===== src/rtl/motor_io_pkg.sv =====
// Shared types and helpers for the motor I/O hub: word width, bridge
// direction encodings, channel FSM states and duty magnitude clamp.
package motor_io_pkg;

  localparam int CH_W = 16;

  localparam logic [1:0] DIR_FWD   = 2'b10;
  localparam logic [1:0] DIR_REV   = 2'b01;
  localparam logic [1:0] DIR_COAST = 2'b00;

  typedef enum logic [1:0] {
    ST_IDLE,
    ST_FWD,
    ST_REV,
    ST_DEAD
  } ch_state_e;

  // |v| in one extra bit so -32768 is representable, then clamp to pmax.
  function automatic logic [CH_W:0] duty_mag(input logic [CH_W-1:0] v,
                                             input logic [CH_W:0]   pmax);
    logic [CH_W:0] a;
    a = v[CH_W-1] ? ({1'b1, {CH_W{1'b0}}} - {1'b0, v}) : {1'b0, v};
    return (a > pmax) ? pmax : a;
  endfunction

endpackage


===== src/rtl/motor_io_hub_channel.sv =====
// One motor channel: duty latch, period-aligned apply, drive FSM with
// reversal dead-time, and a synchronised x4 quadrature counter.
module motor_channel
  import motor_io_pkg::*;
#(
  parameter int PWM_MAX  = 4096,
  parameter int ENC_MAX  = 64000,
  parameter int DEADTIME = 50,
  parameter int CNT_W    = 12
) (
  input  logic             fpga_clk_50,
  input  logic             hps_fpga_reset_n,
  input  logic             wr_i,
  input  logic [CH_W-1:0]  val_i,
  input  logic             wrap_i,
  input  logic             kill_i,
  input  logic [CNT_W-1:0] cnt_nxt_i,
  input  logic             enc_clr_i,
  input  logic             enc_a_i,
  input  logic             enc_b_i,
  output logic [CH_W-1:0]  enc_val_o,
  output logic             enc_err_o,
  output logic             pwm_o,
  output logic [1:0]       dir_o
);

  localparam int              PW        = CH_W + 1;
  localparam int              DW        = (DEADTIME > 1) ? $clog2(DEADTIME) : 1;
  localparam logic [DW-1:0]   DEAD_LAST = DW'((DEADTIME > 0) ? DEADTIME - 1 : 0);
  localparam logic [CH_W-1:0] ENC_TOP   = CH_W'(ENC_MAX - 1);
  localparam logic [PW-1:0]   PMAX      = PW'(PWM_MAX);

  logic [CH_W-1:0] cmd_q, cmd_d, act_q, act_d;
  ch_state_e       st_q, st_d;
  logic [DW-1:0]   dead_q, dead_d;
  logic            act_pos, act_neg, pwm_q, pwm_d;
  logic [1:0]      dir_q, dir_d;

  always_comb begin
    cmd_d = cmd_q;
    act_d = act_q;
    if (kill_i) begin
      cmd_d = '0;
      act_d = '0;
    end else begin
      if (wr_i)   cmd_d = val_i;
      if (wrap_i) act_d = cmd_q;
    end
  end

  assign act_neg = act_d[CH_W-1];
  assign act_pos = !act_d[CH_W-1] && (act_d != '0);

  // DEAD runs on its own counter; every other state only moves at the period wrap.
  always_comb begin
    st_d   = st_q;
    dead_d = dead_q;
    if (kill_i) begin
      st_d   = ST_IDLE;
      dead_d = '0;
    end else begin
      unique case (st_q)
        ST_IDLE: if (wrap_i) st_d = act_pos ? ST_FWD : (act_neg ? ST_REV : ST_IDLE);
        ST_FWD: if (wrap_i) begin
          if (!act_pos && !act_neg) st_d = ST_IDLE;
          else if (act_neg) begin
            st_d   = (DEADTIME == 0) ? ST_REV : ST_DEAD;
            dead_d = '0;
          end
        end
        ST_REV: if (wrap_i) begin
          if (!act_pos && !act_neg) st_d = ST_IDLE;
          else if (act_pos) begin
            st_d   = (DEADTIME == 0) ? ST_FWD : ST_DEAD;
            dead_d = '0;
          end
        end
        ST_DEAD: begin
          if (dead_q == DEAD_LAST) begin
            dead_d = '0;
            st_d   = act_pos ? ST_FWD : (act_neg ? ST_REV : ST_IDLE);
          end else begin
            dead_d = dead_q + DW'(1);
          end
        end
        default: st_d = ST_IDLE;
      endcase
    end
  end

  always_comb begin
    dir_d = DIR_COAST;
    if (st_d == ST_FWD)      dir_d = DIR_FWD;
    else if (st_d == ST_REV) dir_d = DIR_REV;
  end

  // Pin outputs are registered from next-state so the bridge never sees decode glitches.
  assign pwm_d = ((st_d == ST_FWD) || (st_d == ST_REV)) &&
                 (PW'(cnt_nxt_i) < duty_mag(act_d, PMAX));

  always_ff @(posedge fpga_clk_50 or negedge hps_fpga_reset_n) begin
    if (!hps_fpga_reset_n) begin
      cmd_q  <= '0;
      act_q  <= '0;
      st_q   <= ST_IDLE;
      dead_q <= '0;
      pwm_q  <= 1'b0;
      dir_q  <= DIR_COAST;
    end else begin
      cmd_q  <= cmd_d;
      act_q  <= act_d;
      st_q   <= st_d;
      dead_q <= dead_d;
      pwm_q  <= pwm_d;
      dir_q  <= dir_d;
    end
  end

  assign pwm_o = pwm_q;
  assign dir_o = dir_q;

  // Encoder: 2-FF sync, registered step decode, then the modulo counter.
  logic [1:0]      s1_q, s2_q, prev_q;
  logic            inc_q, dec_q, bad_q, inc_d, dec_d, bad_d;
  logic [CH_W-1:0] ecnt_q, ecnt_d;
  logic            err_q, err_d;

  always_comb begin
    inc_d = 1'b0;
    dec_d = 1'b0;
    bad_d = ((prev_q ^ s2_q) == 2'b11);
    case ({prev_q, s2_q})
      4'b0010, 4'b1011, 4'b1101, 4'b0100: inc_d = 1'b1;
      4'b0001, 4'b0111, 4'b1110, 4'b1000: dec_d = 1'b1;
      default: ;
    endcase
  end

  always_comb begin
    ecnt_d = ecnt_q;
    err_d  = err_q;
    if (enc_clr_i) begin
      ecnt_d = '0;
      err_d  = 1'b0;
    end else begin
      if (inc_q)      ecnt_d = (ecnt_q == ENC_TOP) ? '0 : ecnt_q + CH_W'(1);
      else if (dec_q) ecnt_d = (ecnt_q == '0) ? ENC_TOP : ecnt_q - CH_W'(1);
      if (bad_q)      err_d  = 1'b1;
    end
  end

  always_ff @(posedge fpga_clk_50 or negedge hps_fpga_reset_n) begin
    if (!hps_fpga_reset_n) begin
      s1_q   <= '0;
      s2_q   <= '0;
      prev_q <= '0;
      inc_q  <= 1'b0;
      dec_q  <= 1'b0;
      bad_q  <= 1'b0;
      ecnt_q <= '0;
      err_q  <= 1'b0;
    end else begin
      s1_q   <= {enc_a_i, enc_b_i};
      s2_q   <= s1_q;
      prev_q <= s2_q;
      inc_q  <= inc_d;
      dec_q  <= dec_d;
      bad_q  <= bad_d;
      ecnt_q <= ecnt_d;
      err_q  <= err_d;
    end
  end

  assign enc_val_o = ecnt_q;
  assign enc_err_o = err_q;

endmodule


===== src/rtl/motor_io_hub.sv =====
// N-channel motor I/O hub: shared PWM period counter, command watchdog and
// bus packing around an array of motor_channel instances.
module motor_io_hub
  import motor_io_pkg::*;
#(
  parameter int NUM_CH      = 2,
  parameter int PWM_MAX     = 4096,
  parameter int ENC_MAX     = 64000,
  parameter int DEADTIME    = 50,
  parameter int WDOG_CYCLES = 5000000
) (
  input  logic                     fpga_clk_50,
  input  logic                     hps_fpga_reset_n,
  input  logic [CH_W*NUM_CH-1:0]   pwm_vals,
  input  logic                     pwm_wr,
  input  logic [NUM_CH-1:0]        enc_clr,
  input  logic [NUM_CH-1:0]        enc_a,
  input  logic [NUM_CH-1:0]        enc_b,
  output logic [CH_W*NUM_CH-1:0]   enc_vals,
  output logic [NUM_CH-1:0]        enc_err,
  output logic [NUM_CH-1:0]        pwm_out,
  output logic [NUM_CH-1:0]        dir_a,
  output logic [NUM_CH-1:0]        dir_b,
  output logic                     wdog_trip
);

  localparam int               CNT_W    = (PWM_MAX > 1) ? $clog2(PWM_MAX) : 1;
  localparam logic [CNT_W-1:0] CNT_LAST = CNT_W'(PWM_MAX - 1);
  localparam int               WD_W     = (WDOG_CYCLES > 1) ? $clog2(WDOG_CYCLES) : 1;
  localparam logic [WD_W-1:0]  WD_LAST  = WD_W'((WDOG_CYCLES > 0) ? WDOG_CYCLES - 1 : 0);
  localparam bit               WD_EN    = (WDOG_CYCLES > 0);

  logic [CNT_W-1:0] cnt_q, cnt_d;
  logic             wrap;
  logic [WD_W-1:0]  wd_q, wd_d;
  logic             trip_q, trip_d, expire;

  assign wrap  = (cnt_q == CNT_LAST);
  assign cnt_d = wrap ? '0 : cnt_q + CNT_W'(1);

  // A write in the expiry cycle wins; the counter parks once tripped.
  always_comb begin
    expire = WD_EN && !pwm_wr && !trip_q && (wd_q == WD_LAST);
    wd_d   = wd_q;
    trip_d = trip_q;
    if (pwm_wr) begin
      wd_d   = '0;
      trip_d = 1'b0;
    end else if (expire) begin
      trip_d = 1'b1;
    end else if (!trip_q && (wd_q != WD_LAST)) begin
      wd_d = wd_q + WD_W'(1);
    end
  end

  always_ff @(posedge fpga_clk_50 or negedge hps_fpga_reset_n) begin
    if (!hps_fpga_reset_n) begin
      cnt_q  <= '0;
      wd_q   <= '0;
      trip_q <= 1'b0;
    end else begin
      cnt_q  <= cnt_d;
      wd_q   <= wd_d;
      trip_q <= trip_d;
    end
  end

  assign wdog_trip = trip_q;

  logic [NUM_CH-1:0][CH_W-1:0] vals_w, enc_w;
  logic [NUM_CH-1:0][1:0]      dir_w;

  assign vals_w   = pwm_vals;
  assign enc_vals = enc_w;

  for (genvar i = 0; i < NUM_CH; i++) begin : g_ch
    motor_channel #(
      .PWM_MAX (PWM_MAX),
      .ENC_MAX (ENC_MAX),
      .DEADTIME(DEADTIME),
      .CNT_W   (CNT_W)
    ) u_ch (
      .fpga_clk_50     (fpga_clk_50),
      .hps_fpga_reset_n(hps_fpga_reset_n),
      .wr_i            (pwm_wr),
      .val_i           (vals_w[i]),
      .wrap_i          (wrap),
      .kill_i          (expire),
      .cnt_nxt_i       (cnt_d),
      .enc_clr_i       (enc_clr[i]),
      .enc_a_i         (enc_a[i]),
      .enc_b_i         (enc_b[i]),
      .enc_val_o       (enc_w[i]),
      .enc_err_o       (enc_err[i]),
      .pwm_o           (pwm_out[i]),
      .dir_o           (dir_w[i])
    );
    assign dir_a[i] = dir_w[i][1];
    assign dir_b[i] = dir_w[i][0];
  end

endmodule

===== config.mk =====
export PLATFORM = asap7
export DESIGN_NAME = motor_io_hub
export DESIGN_NICKNAME = d
export VERILOG_FILES = /design/src/rtl/motor_io_pkg.sv /design/src/rtl/motor_io_hub_channel.sv /design/src/rtl/motor_io_hub.sv
export SDC_FILE = /design/constraint.sdc
export NUM_CORES = 1
export LEC_CHECK = 0
export BUFFER_PORTS_ARGS = -buffer_cell BUFx2_ASAP7_75t_R
export CAP_MARGIN = 20
export CORE_ASPECT_RATIO = 1.1
export CORE_UTILIZATION = 60
export CORNER = BC
export DETAILED_ROUTE_END_ITERATION = 7
export PLACE_DENSITY = 0.92
export REMOVE_ABC_BUFFERS = 1
export SLEW_MARGIN = 20
export SYNTH_ARGS = -nofsm -noshare
export SYNTH_HDL_FRONTEND = slang
export SYNTH_SLANG_ARGS = --single-unit

===== constraint.sdc =====
# times in ps, capacitances in fF
create_clock -name fpga_clk_50 -period 610 [get_ports fpga_clk_50]
set_input_delay 0 -clock fpga_clk_50 [delete_from_list [all_inputs] [get_ports fpga_clk_50]]
set_output_delay 0 -clock fpga_clk_50 [all_outputs]
set_load 2 [all_outputs]

==> impl_metrics.ini, run 1 <==
[synth]
synth_common_cells = 174 x DFFASRHQNx1, 157 x INVx1, 83 x AND2x2, 75 x AO21x1, 60 x NAND2x1
synth-warning-count = 1
async_reset_ff_frac = 1.00
synth_cell_types = 46
ys_seq_elements = 174
syn_area_sq_um = 163
yosys-top-cells-area = DFFASRHQNx1 40%, AND2x2 4.4%, INVx1 4.2%
syn_inst = 1186
yosysTopAreaCell = DFFASRHQNx1
synth-seq-area-share = 0.404
synth_ff_type = DFFASRHQNx1
yosysMostFrequentCell = DFFASRHQNx1
avgSynthCellArea_sq_um = 0.138
synth_top_area_frac = 0.404

[routing]
drt_iter0_drc = 346
wire_per_inst_um = 1.87
drt_first_pass_iters = 5
wl_m4_um = 328
vias_per_cell = 7.23
m2_length_um = 1080
drc = 0
wl_um = 3260
dr_wl_m3_um = 1790
vias = 12600
antenna_left = 0

[placement]
dpl.hpwl_um = 2160
io_buffers = 81
routabilityCongestion = 0.566

[critical_path]
cp.arrival_ps = 575
cp-start-kind = register
worstPathRequired_ps = 659
crit_type = register to register
end_kind = register
cp_max_fo = 52

[sta]
slew_headroom = 0.376
final-hold-violation-count = 0
setup_tns_ps = 0
setup_viol_count_final = 0
worst_clock_skew_ps = 5.14
rsz0062_at_grt = false
min_period_over_period = 0.863
drv_slew = 0
max_freq_mhz = 1900
fin_crit_ps = 526
tightest_slew_ps = 200

[final_layout]
final_util = 0.735
n_antenna_cell = 0
nNetsFinal = 1643
drive_gt1_frac = 0.374
synthToLayoutAreaGrowth_pct = 19.9

[clock_network]
clk_latency_ps = 65
root_buffer = BUFx4
clkTransAtPathRegs_ps = 15
cts_sinks = 174
cts_tree = done
clock_path_buffers = 2
cts_buffers = 17
htreeDepth = 4
postCtsSetupRepairBufs = 0

[worst_hold_path]
hold_path_class = input pin to asynchronous set/reset pin

[power]
intPower_uw = 736
switching_share = 0.346
clockPowerShare = 0.336
p_per_area_mw_per_mm2 = 5740
leakagePower_uw = 0.106
finalPower_uw = 1120
power_frac_seq = 0.350
power_frac_comb = 0.313
peakVddDrop_uv = 4570
p_sw_uw = 389

[floorplan]
ios = 82
initial_core_util = 0.613
die_x_um = 17.7
fp.dieH_um = 19.3
dieArea_sq_um = 342
rows = 63
core_sq_um = 266

[global_routing]
grt_overflow = 0
grt_max_degree = 122
grt_pass1_vias = 11700
grt_usage = 0.117
grt_first_pass_wirelength_um = 5400

[run]
max-cap-violations = 0

[status]
status = finished, final reports clean
area by class of cell:
type	count	area [sq um]
Clock buffer	21	4.24
Clock inverter	10	1.12
Fill cell	1209	70.6
Inverter	159	6.98
Multi-Input combinational cell	786	84.6
Sequential cell	174	66.0
Tap cell	126	3.67
Tie cell	174	7.61
Timing Repair Buffer	290	21.5
logic make-up (layout without fill, tap and decap cells):
group,Yosys count,count (layout),share of synthesized area
and+or+nand+nor,428,428,0.245
AOI/OAI and AO/OA,297,297,0.215
buffers and inverters,225,480,0.0771
DFF,174,174,0.404
xor gates and xnor gates,53,53,0.0522
adders and majority gates,8,8,0.00643
other,1,174,0.000268
power by group through the flow:
stage               Clock [uW]  Sequential, uW  Combinational, uW
floorplan                    0             392                257
global placement             0             399                313
detailed placement           0             400                316
CTS                        380             394                349
global route               393             397                367
finish                     378             394                352
per-stage QoR:
| stage | instances | instance area, sq um | setup WS (ps) | hold slack [ps] |
|---|---|---|---|---|
| after global routing | 1740 | 196 | 69.4 | 4.07 |
| after detailed placement | 1505 | 175 | 97.9 | 1.13 |
| final | 1740 | 196 | 83.7 | 1.36 |
| after floorplan | 1293 | 165 | 107 | -16.9 |
| after CTS | 1738 | 195 | 92.9 | 3.73 |
| after global placement | 1505 | 175 | 107 | 1.14 |
cell usage in the layout, fill, tap and decap left out, drive strengths merged, types with 5 or more instances in the layout:
cell type	n
BUF	311
DFFASRHQN	174
TIEHI	174
INV	168
AND2	84
AO21	76
NAND2	64
OR3	59
AND3	57
OA21	56
OR4	46
NOR2	42
OAI21	39
XNOR2	37
AO22	35
OR2	29
AND4	20
AOI21	17
OA211	16
XOR2	16
AO32	12
AO221	11
OA31	10
OR5	9
AND5	9
MAJ	8
OA22	7
NAND3	5
AO211	5
final timing paths:
check,end,slack (ps),startpoint,depth (start not counted)
min in group fpga_clk_50,g_ch[1].u_ch.s1_q[0]$_DFF_PN0_,6,enc_b[1],7
min,g_ch[1].u_ch.cmd_q[14]$_DFFE_PN0P_,1,hps_fpga_reset_n,7
max,g_ch[0].u_ch.dead_q[4]$_DFFE_PN0P_,84,cnt_q[4]$_DFF_PN0_,11
max in group asynchronous,g_ch[0].u_ch.bad_q$_DFF_PN0_,506,hps_fpga_reset_n,8
max reg2reg,g_ch[0].u_ch.dead_q[4]$_DFFE_PN0P_,84,cnt_q[4]$_DFF_PN0_,11
min reg2reg,g_ch[1].u_ch.s2_q[1]$_DFF_PN0_,30,g_ch[1].u_ch.s1_q[1]$_DFF_PN0_,1
sequential cells by signal, summed over array words and instances, names as in the netlist, 12 cells and up:
signal	flops
g_ch.u_ch.act_q	32
g_ch.u_ch.cmd_q	32
g_ch.u_ch.enc_val_o	32
wd_q	23
cnt_q	12
g_ch.u_ch.dead_q	12
per-layer routing:
metal,up-vias,share of wire,GRT usage
M2,6920,0.33,0.252
M7,-,0,0
M5,0,0.020,0.0217
M1,4747,-,-
M3,837,0.55,0.268
M4,79,0.10,0.0255
M6,0,0,0
worst max-delay path, stage by stage, from the launching register on:
cell and delay [ps]:
DFFASRHQNx1 53, OR4x1 82, NOR3x2 107, OA21x2 54, NAND2x2 24, INVx2 30, AO31x2 26, OA22x2 22
AO21x2 20, OR4x1 37, XOR2x2 30, AND2x4 13
repair_timing:
action,CTS,global route
resized for setup,0,0
hold buffers,202,1
endpoints found under the setup margin,0,0
endpoints found under the hold margin,125,18
Power figures use the tool's default switching activity.
==> inputs of run 2 (changes only) <==
--- a/config.mk
+++ b/config.mk
@@ -12,7 +12,6 @@
 export CORNER = BC
 export DETAILED_ROUTE_END_ITERATION = 7
 export PLACE_DENSITY = 0.92
-export REMOVE_ABC_BUFFERS = 1
 export SLEW_MARGIN = 20
 export SYNTH_ARGS = -nofsm -noshare
 export SYNTH_HDL_FRONTEND = slang
==> run 2 against run 1 <==
Effect of this change:
- non-clock buffer count shrank 1
- maximum frequency grew 9.2%
- register-to-register slack gained 44 ps
- sequential share of layout area shrank 0.068 points
- final area grew 0.20%
- core utilization grew 0.15 points
- sequential cell count is the same
- worst setup slack gained 44 ps
- clock skew is essentially flat
==> impl_metrics.ini, run 2 (synthesized netlist as in run 1, its figures left out) <==
[status]
status = finished, final reports clean

[clock_network]
clock_path_buffers = 2
htreeDepth = 4
clkTransAtPathRegs_ps = 14
postCtsResizedCells = 0
clk_latency_ps = 65
cts_tree = done
cts_sinks = 174
cts_buffers = 17
root_buffer = BUFx4

[floorplan]
ios = 82
fp.dieH_um = 19.3
dieArea_sq_um = 342
core_sq_um = 266
rows = 63
initial_core_util = 0.613
die_x_um = 17.7

[sta]
setup_ws_ps = 128
worst_clock_skew_ps = 5.13
setup_viol_count_final = 0
drv_slew = 0
final-hold-violation-count = 0
slew_headroom = 0.134
max_freq_mhz = 2080
setup_tns_ps = 0
min_period_over_period = 0.790
fin_crit_ps = 482
rsz0062_at_grt = false
tightest_slew_ps = 277

[power]
peakVddDrop_uv = 4870
p_per_area_mw_per_mm2 = 5750
finalPower_uw = 1130
leakagePower_uw = 0.106

[critical_path]
cp-start-kind = register
reg2reg_to = g_ch[1].u_ch.pwm_o$_DFF_PN0_
cp_slowest_cell = OR3x1
cp.arrival_ps = 540
cp_max_fo = 33
path_cells = OR4x1 -> OR3x1 -> BUFx3 -> AO21x1 -> AOI21x1 -> OA211x2 -> NOR2x1 -> AO32x1 -> AO211x2 -> OR4x1 -> OA211x2
critPathBufInv = 1
cpLargestDelayFamily = simple AND/OR/NAND/NOR gates
worstPathRequired_ps = 668
slowest_delay_ps = 99
end_kind = register
r2r_cells = 11
timing.rr.start = cnt_q[1]$_DFF_PN0_
crit_type = register to register
r2r_slack_ps = 128

[final_layout]
fin_cells = 1740
final_common_cell = BUFx2
n_antenna_cell = 0
drive_gt1_frac = 0.374
fill_cells = 1274
post-route-cell-area_sq_um = 196
nNetsFinal = 1642
layout_common_cells = 283 x BUFx2, 174 x DFFASRHQNx1, 174 x TIEHIx1
synthToLayoutAreaGrowth_pct = 20.2

[routing]
wire_per_inst_um = 1.94
vias_per_cell = 7.27
wl_um = 3370
vias = 12700
drc = 0
antenna_left = 0
drt_first_pass_iters = 4
drt_iter0_drc = 315

[global_routing]
grt_usage = 0.121
grt_max_degree = 94
grt_pass1_vias = 11600
grt_overflow = 0
grt_first_pass_wirelength_um = 5520

[placement]
dpl.hpwl_um = 2230
routabilityCongestion = 0.594
preCtsSetupSlack_ps = 143
io_buffers = 81
dpl.cell_count = 1505
dpl_cell_area_sq_um = 176

[worst_hold_path]
hold_path_class = input pin to asynchronous set/reset pin

[run]
max-cap-violations = 0
-- run 2: final cells by class --
type | instances | area (sq um) | area share
repair buffers | 289 | 21.4 | 0.109
clock buffers | 20 | 4.01 | 0.0204
tie cells | 174 | 7.61 | 0.0388
flip-flops and latches | 174 | 66.0 | 0.336
inverters | 159 | 6.98 | 0.0356
clock inverters | 12 | 1.84 | 0.00937
well taps | 126 | 3.67 | 0.0187
multi-input cells | 786 | 84.6 | 0.431
-- run 2: per-stage QoR --
step,utilization,hold WS [ps]
after global placement,0.658,1.13
after global routing,0.736,2.91
after CTS,0.736,2.47
after detailed placement,0.659,1.13
after floorplan,-,-16.9
final,0.736,3.44
-- run 2: power breakdown --
part	switching (uW)	leakage [uW]	internal (uW)	total, uW
logic	161	0.0823	191	353
clock network	182	0.00476	199	381
registers	55.2	0.0188	339	394
-- run 2: tightest hold or removal path: cells and delay by family --
| family | cells | cell delay, ps |
|---|---|---|
| buf+inv | 7 | 95 |
-- run 2: routing by layer --
metal | share of wire | GRT usage | wire, um
M2 | 0.32 | 0.270 | 1100
M4 | 0.11 | 0.0224 | 384
M6 | 0 | 0 | 0
M7 | 0 | 0 | 0
M5 | 0.015 | 0.0194 | 51
M3 | 0.55 | 0.273 | 1840
-- run 2: how the worst max path moves through the flow --
stage                        start                                 end  cells past startpoint
2_1_floorplan  cnt_q[10]$_DFF_PN0_  g_ch[0].u_ch.dead_q[4]$_DFFE_PN0P_                     13
3_3_place_gp    cnt_q[1]$_DFF_PN0_        g_ch[1].u_ch.pwm_o$_DFF_PN0_                     11
3_5_place_dp    cnt_q[1]$_DFF_PN0_  g_ch[0].u_ch.dead_q[4]$_DFFE_PN0P_                     11
4_1_cts         cnt_q[1]$_DFF_PN0_        g_ch[1].u_ch.pwm_o$_DFF_PN0_                     11
5_1_grt         cnt_q[1]$_DFF_PN0_        g_ch[1].u_ch.pwm_o$_DFF_PN0_                     11
6_report        cnt_q[1]$_DFF_PN0_        g_ch[1].u_ch.pwm_o$_DFF_PN0_                     11
-- run 2: timing repair --
action / 4_1_cts / 5_1_grt
hold buffers: 203 / 0
hold endpoints to repair: 160 / 0
setup buffers: 0 / 0
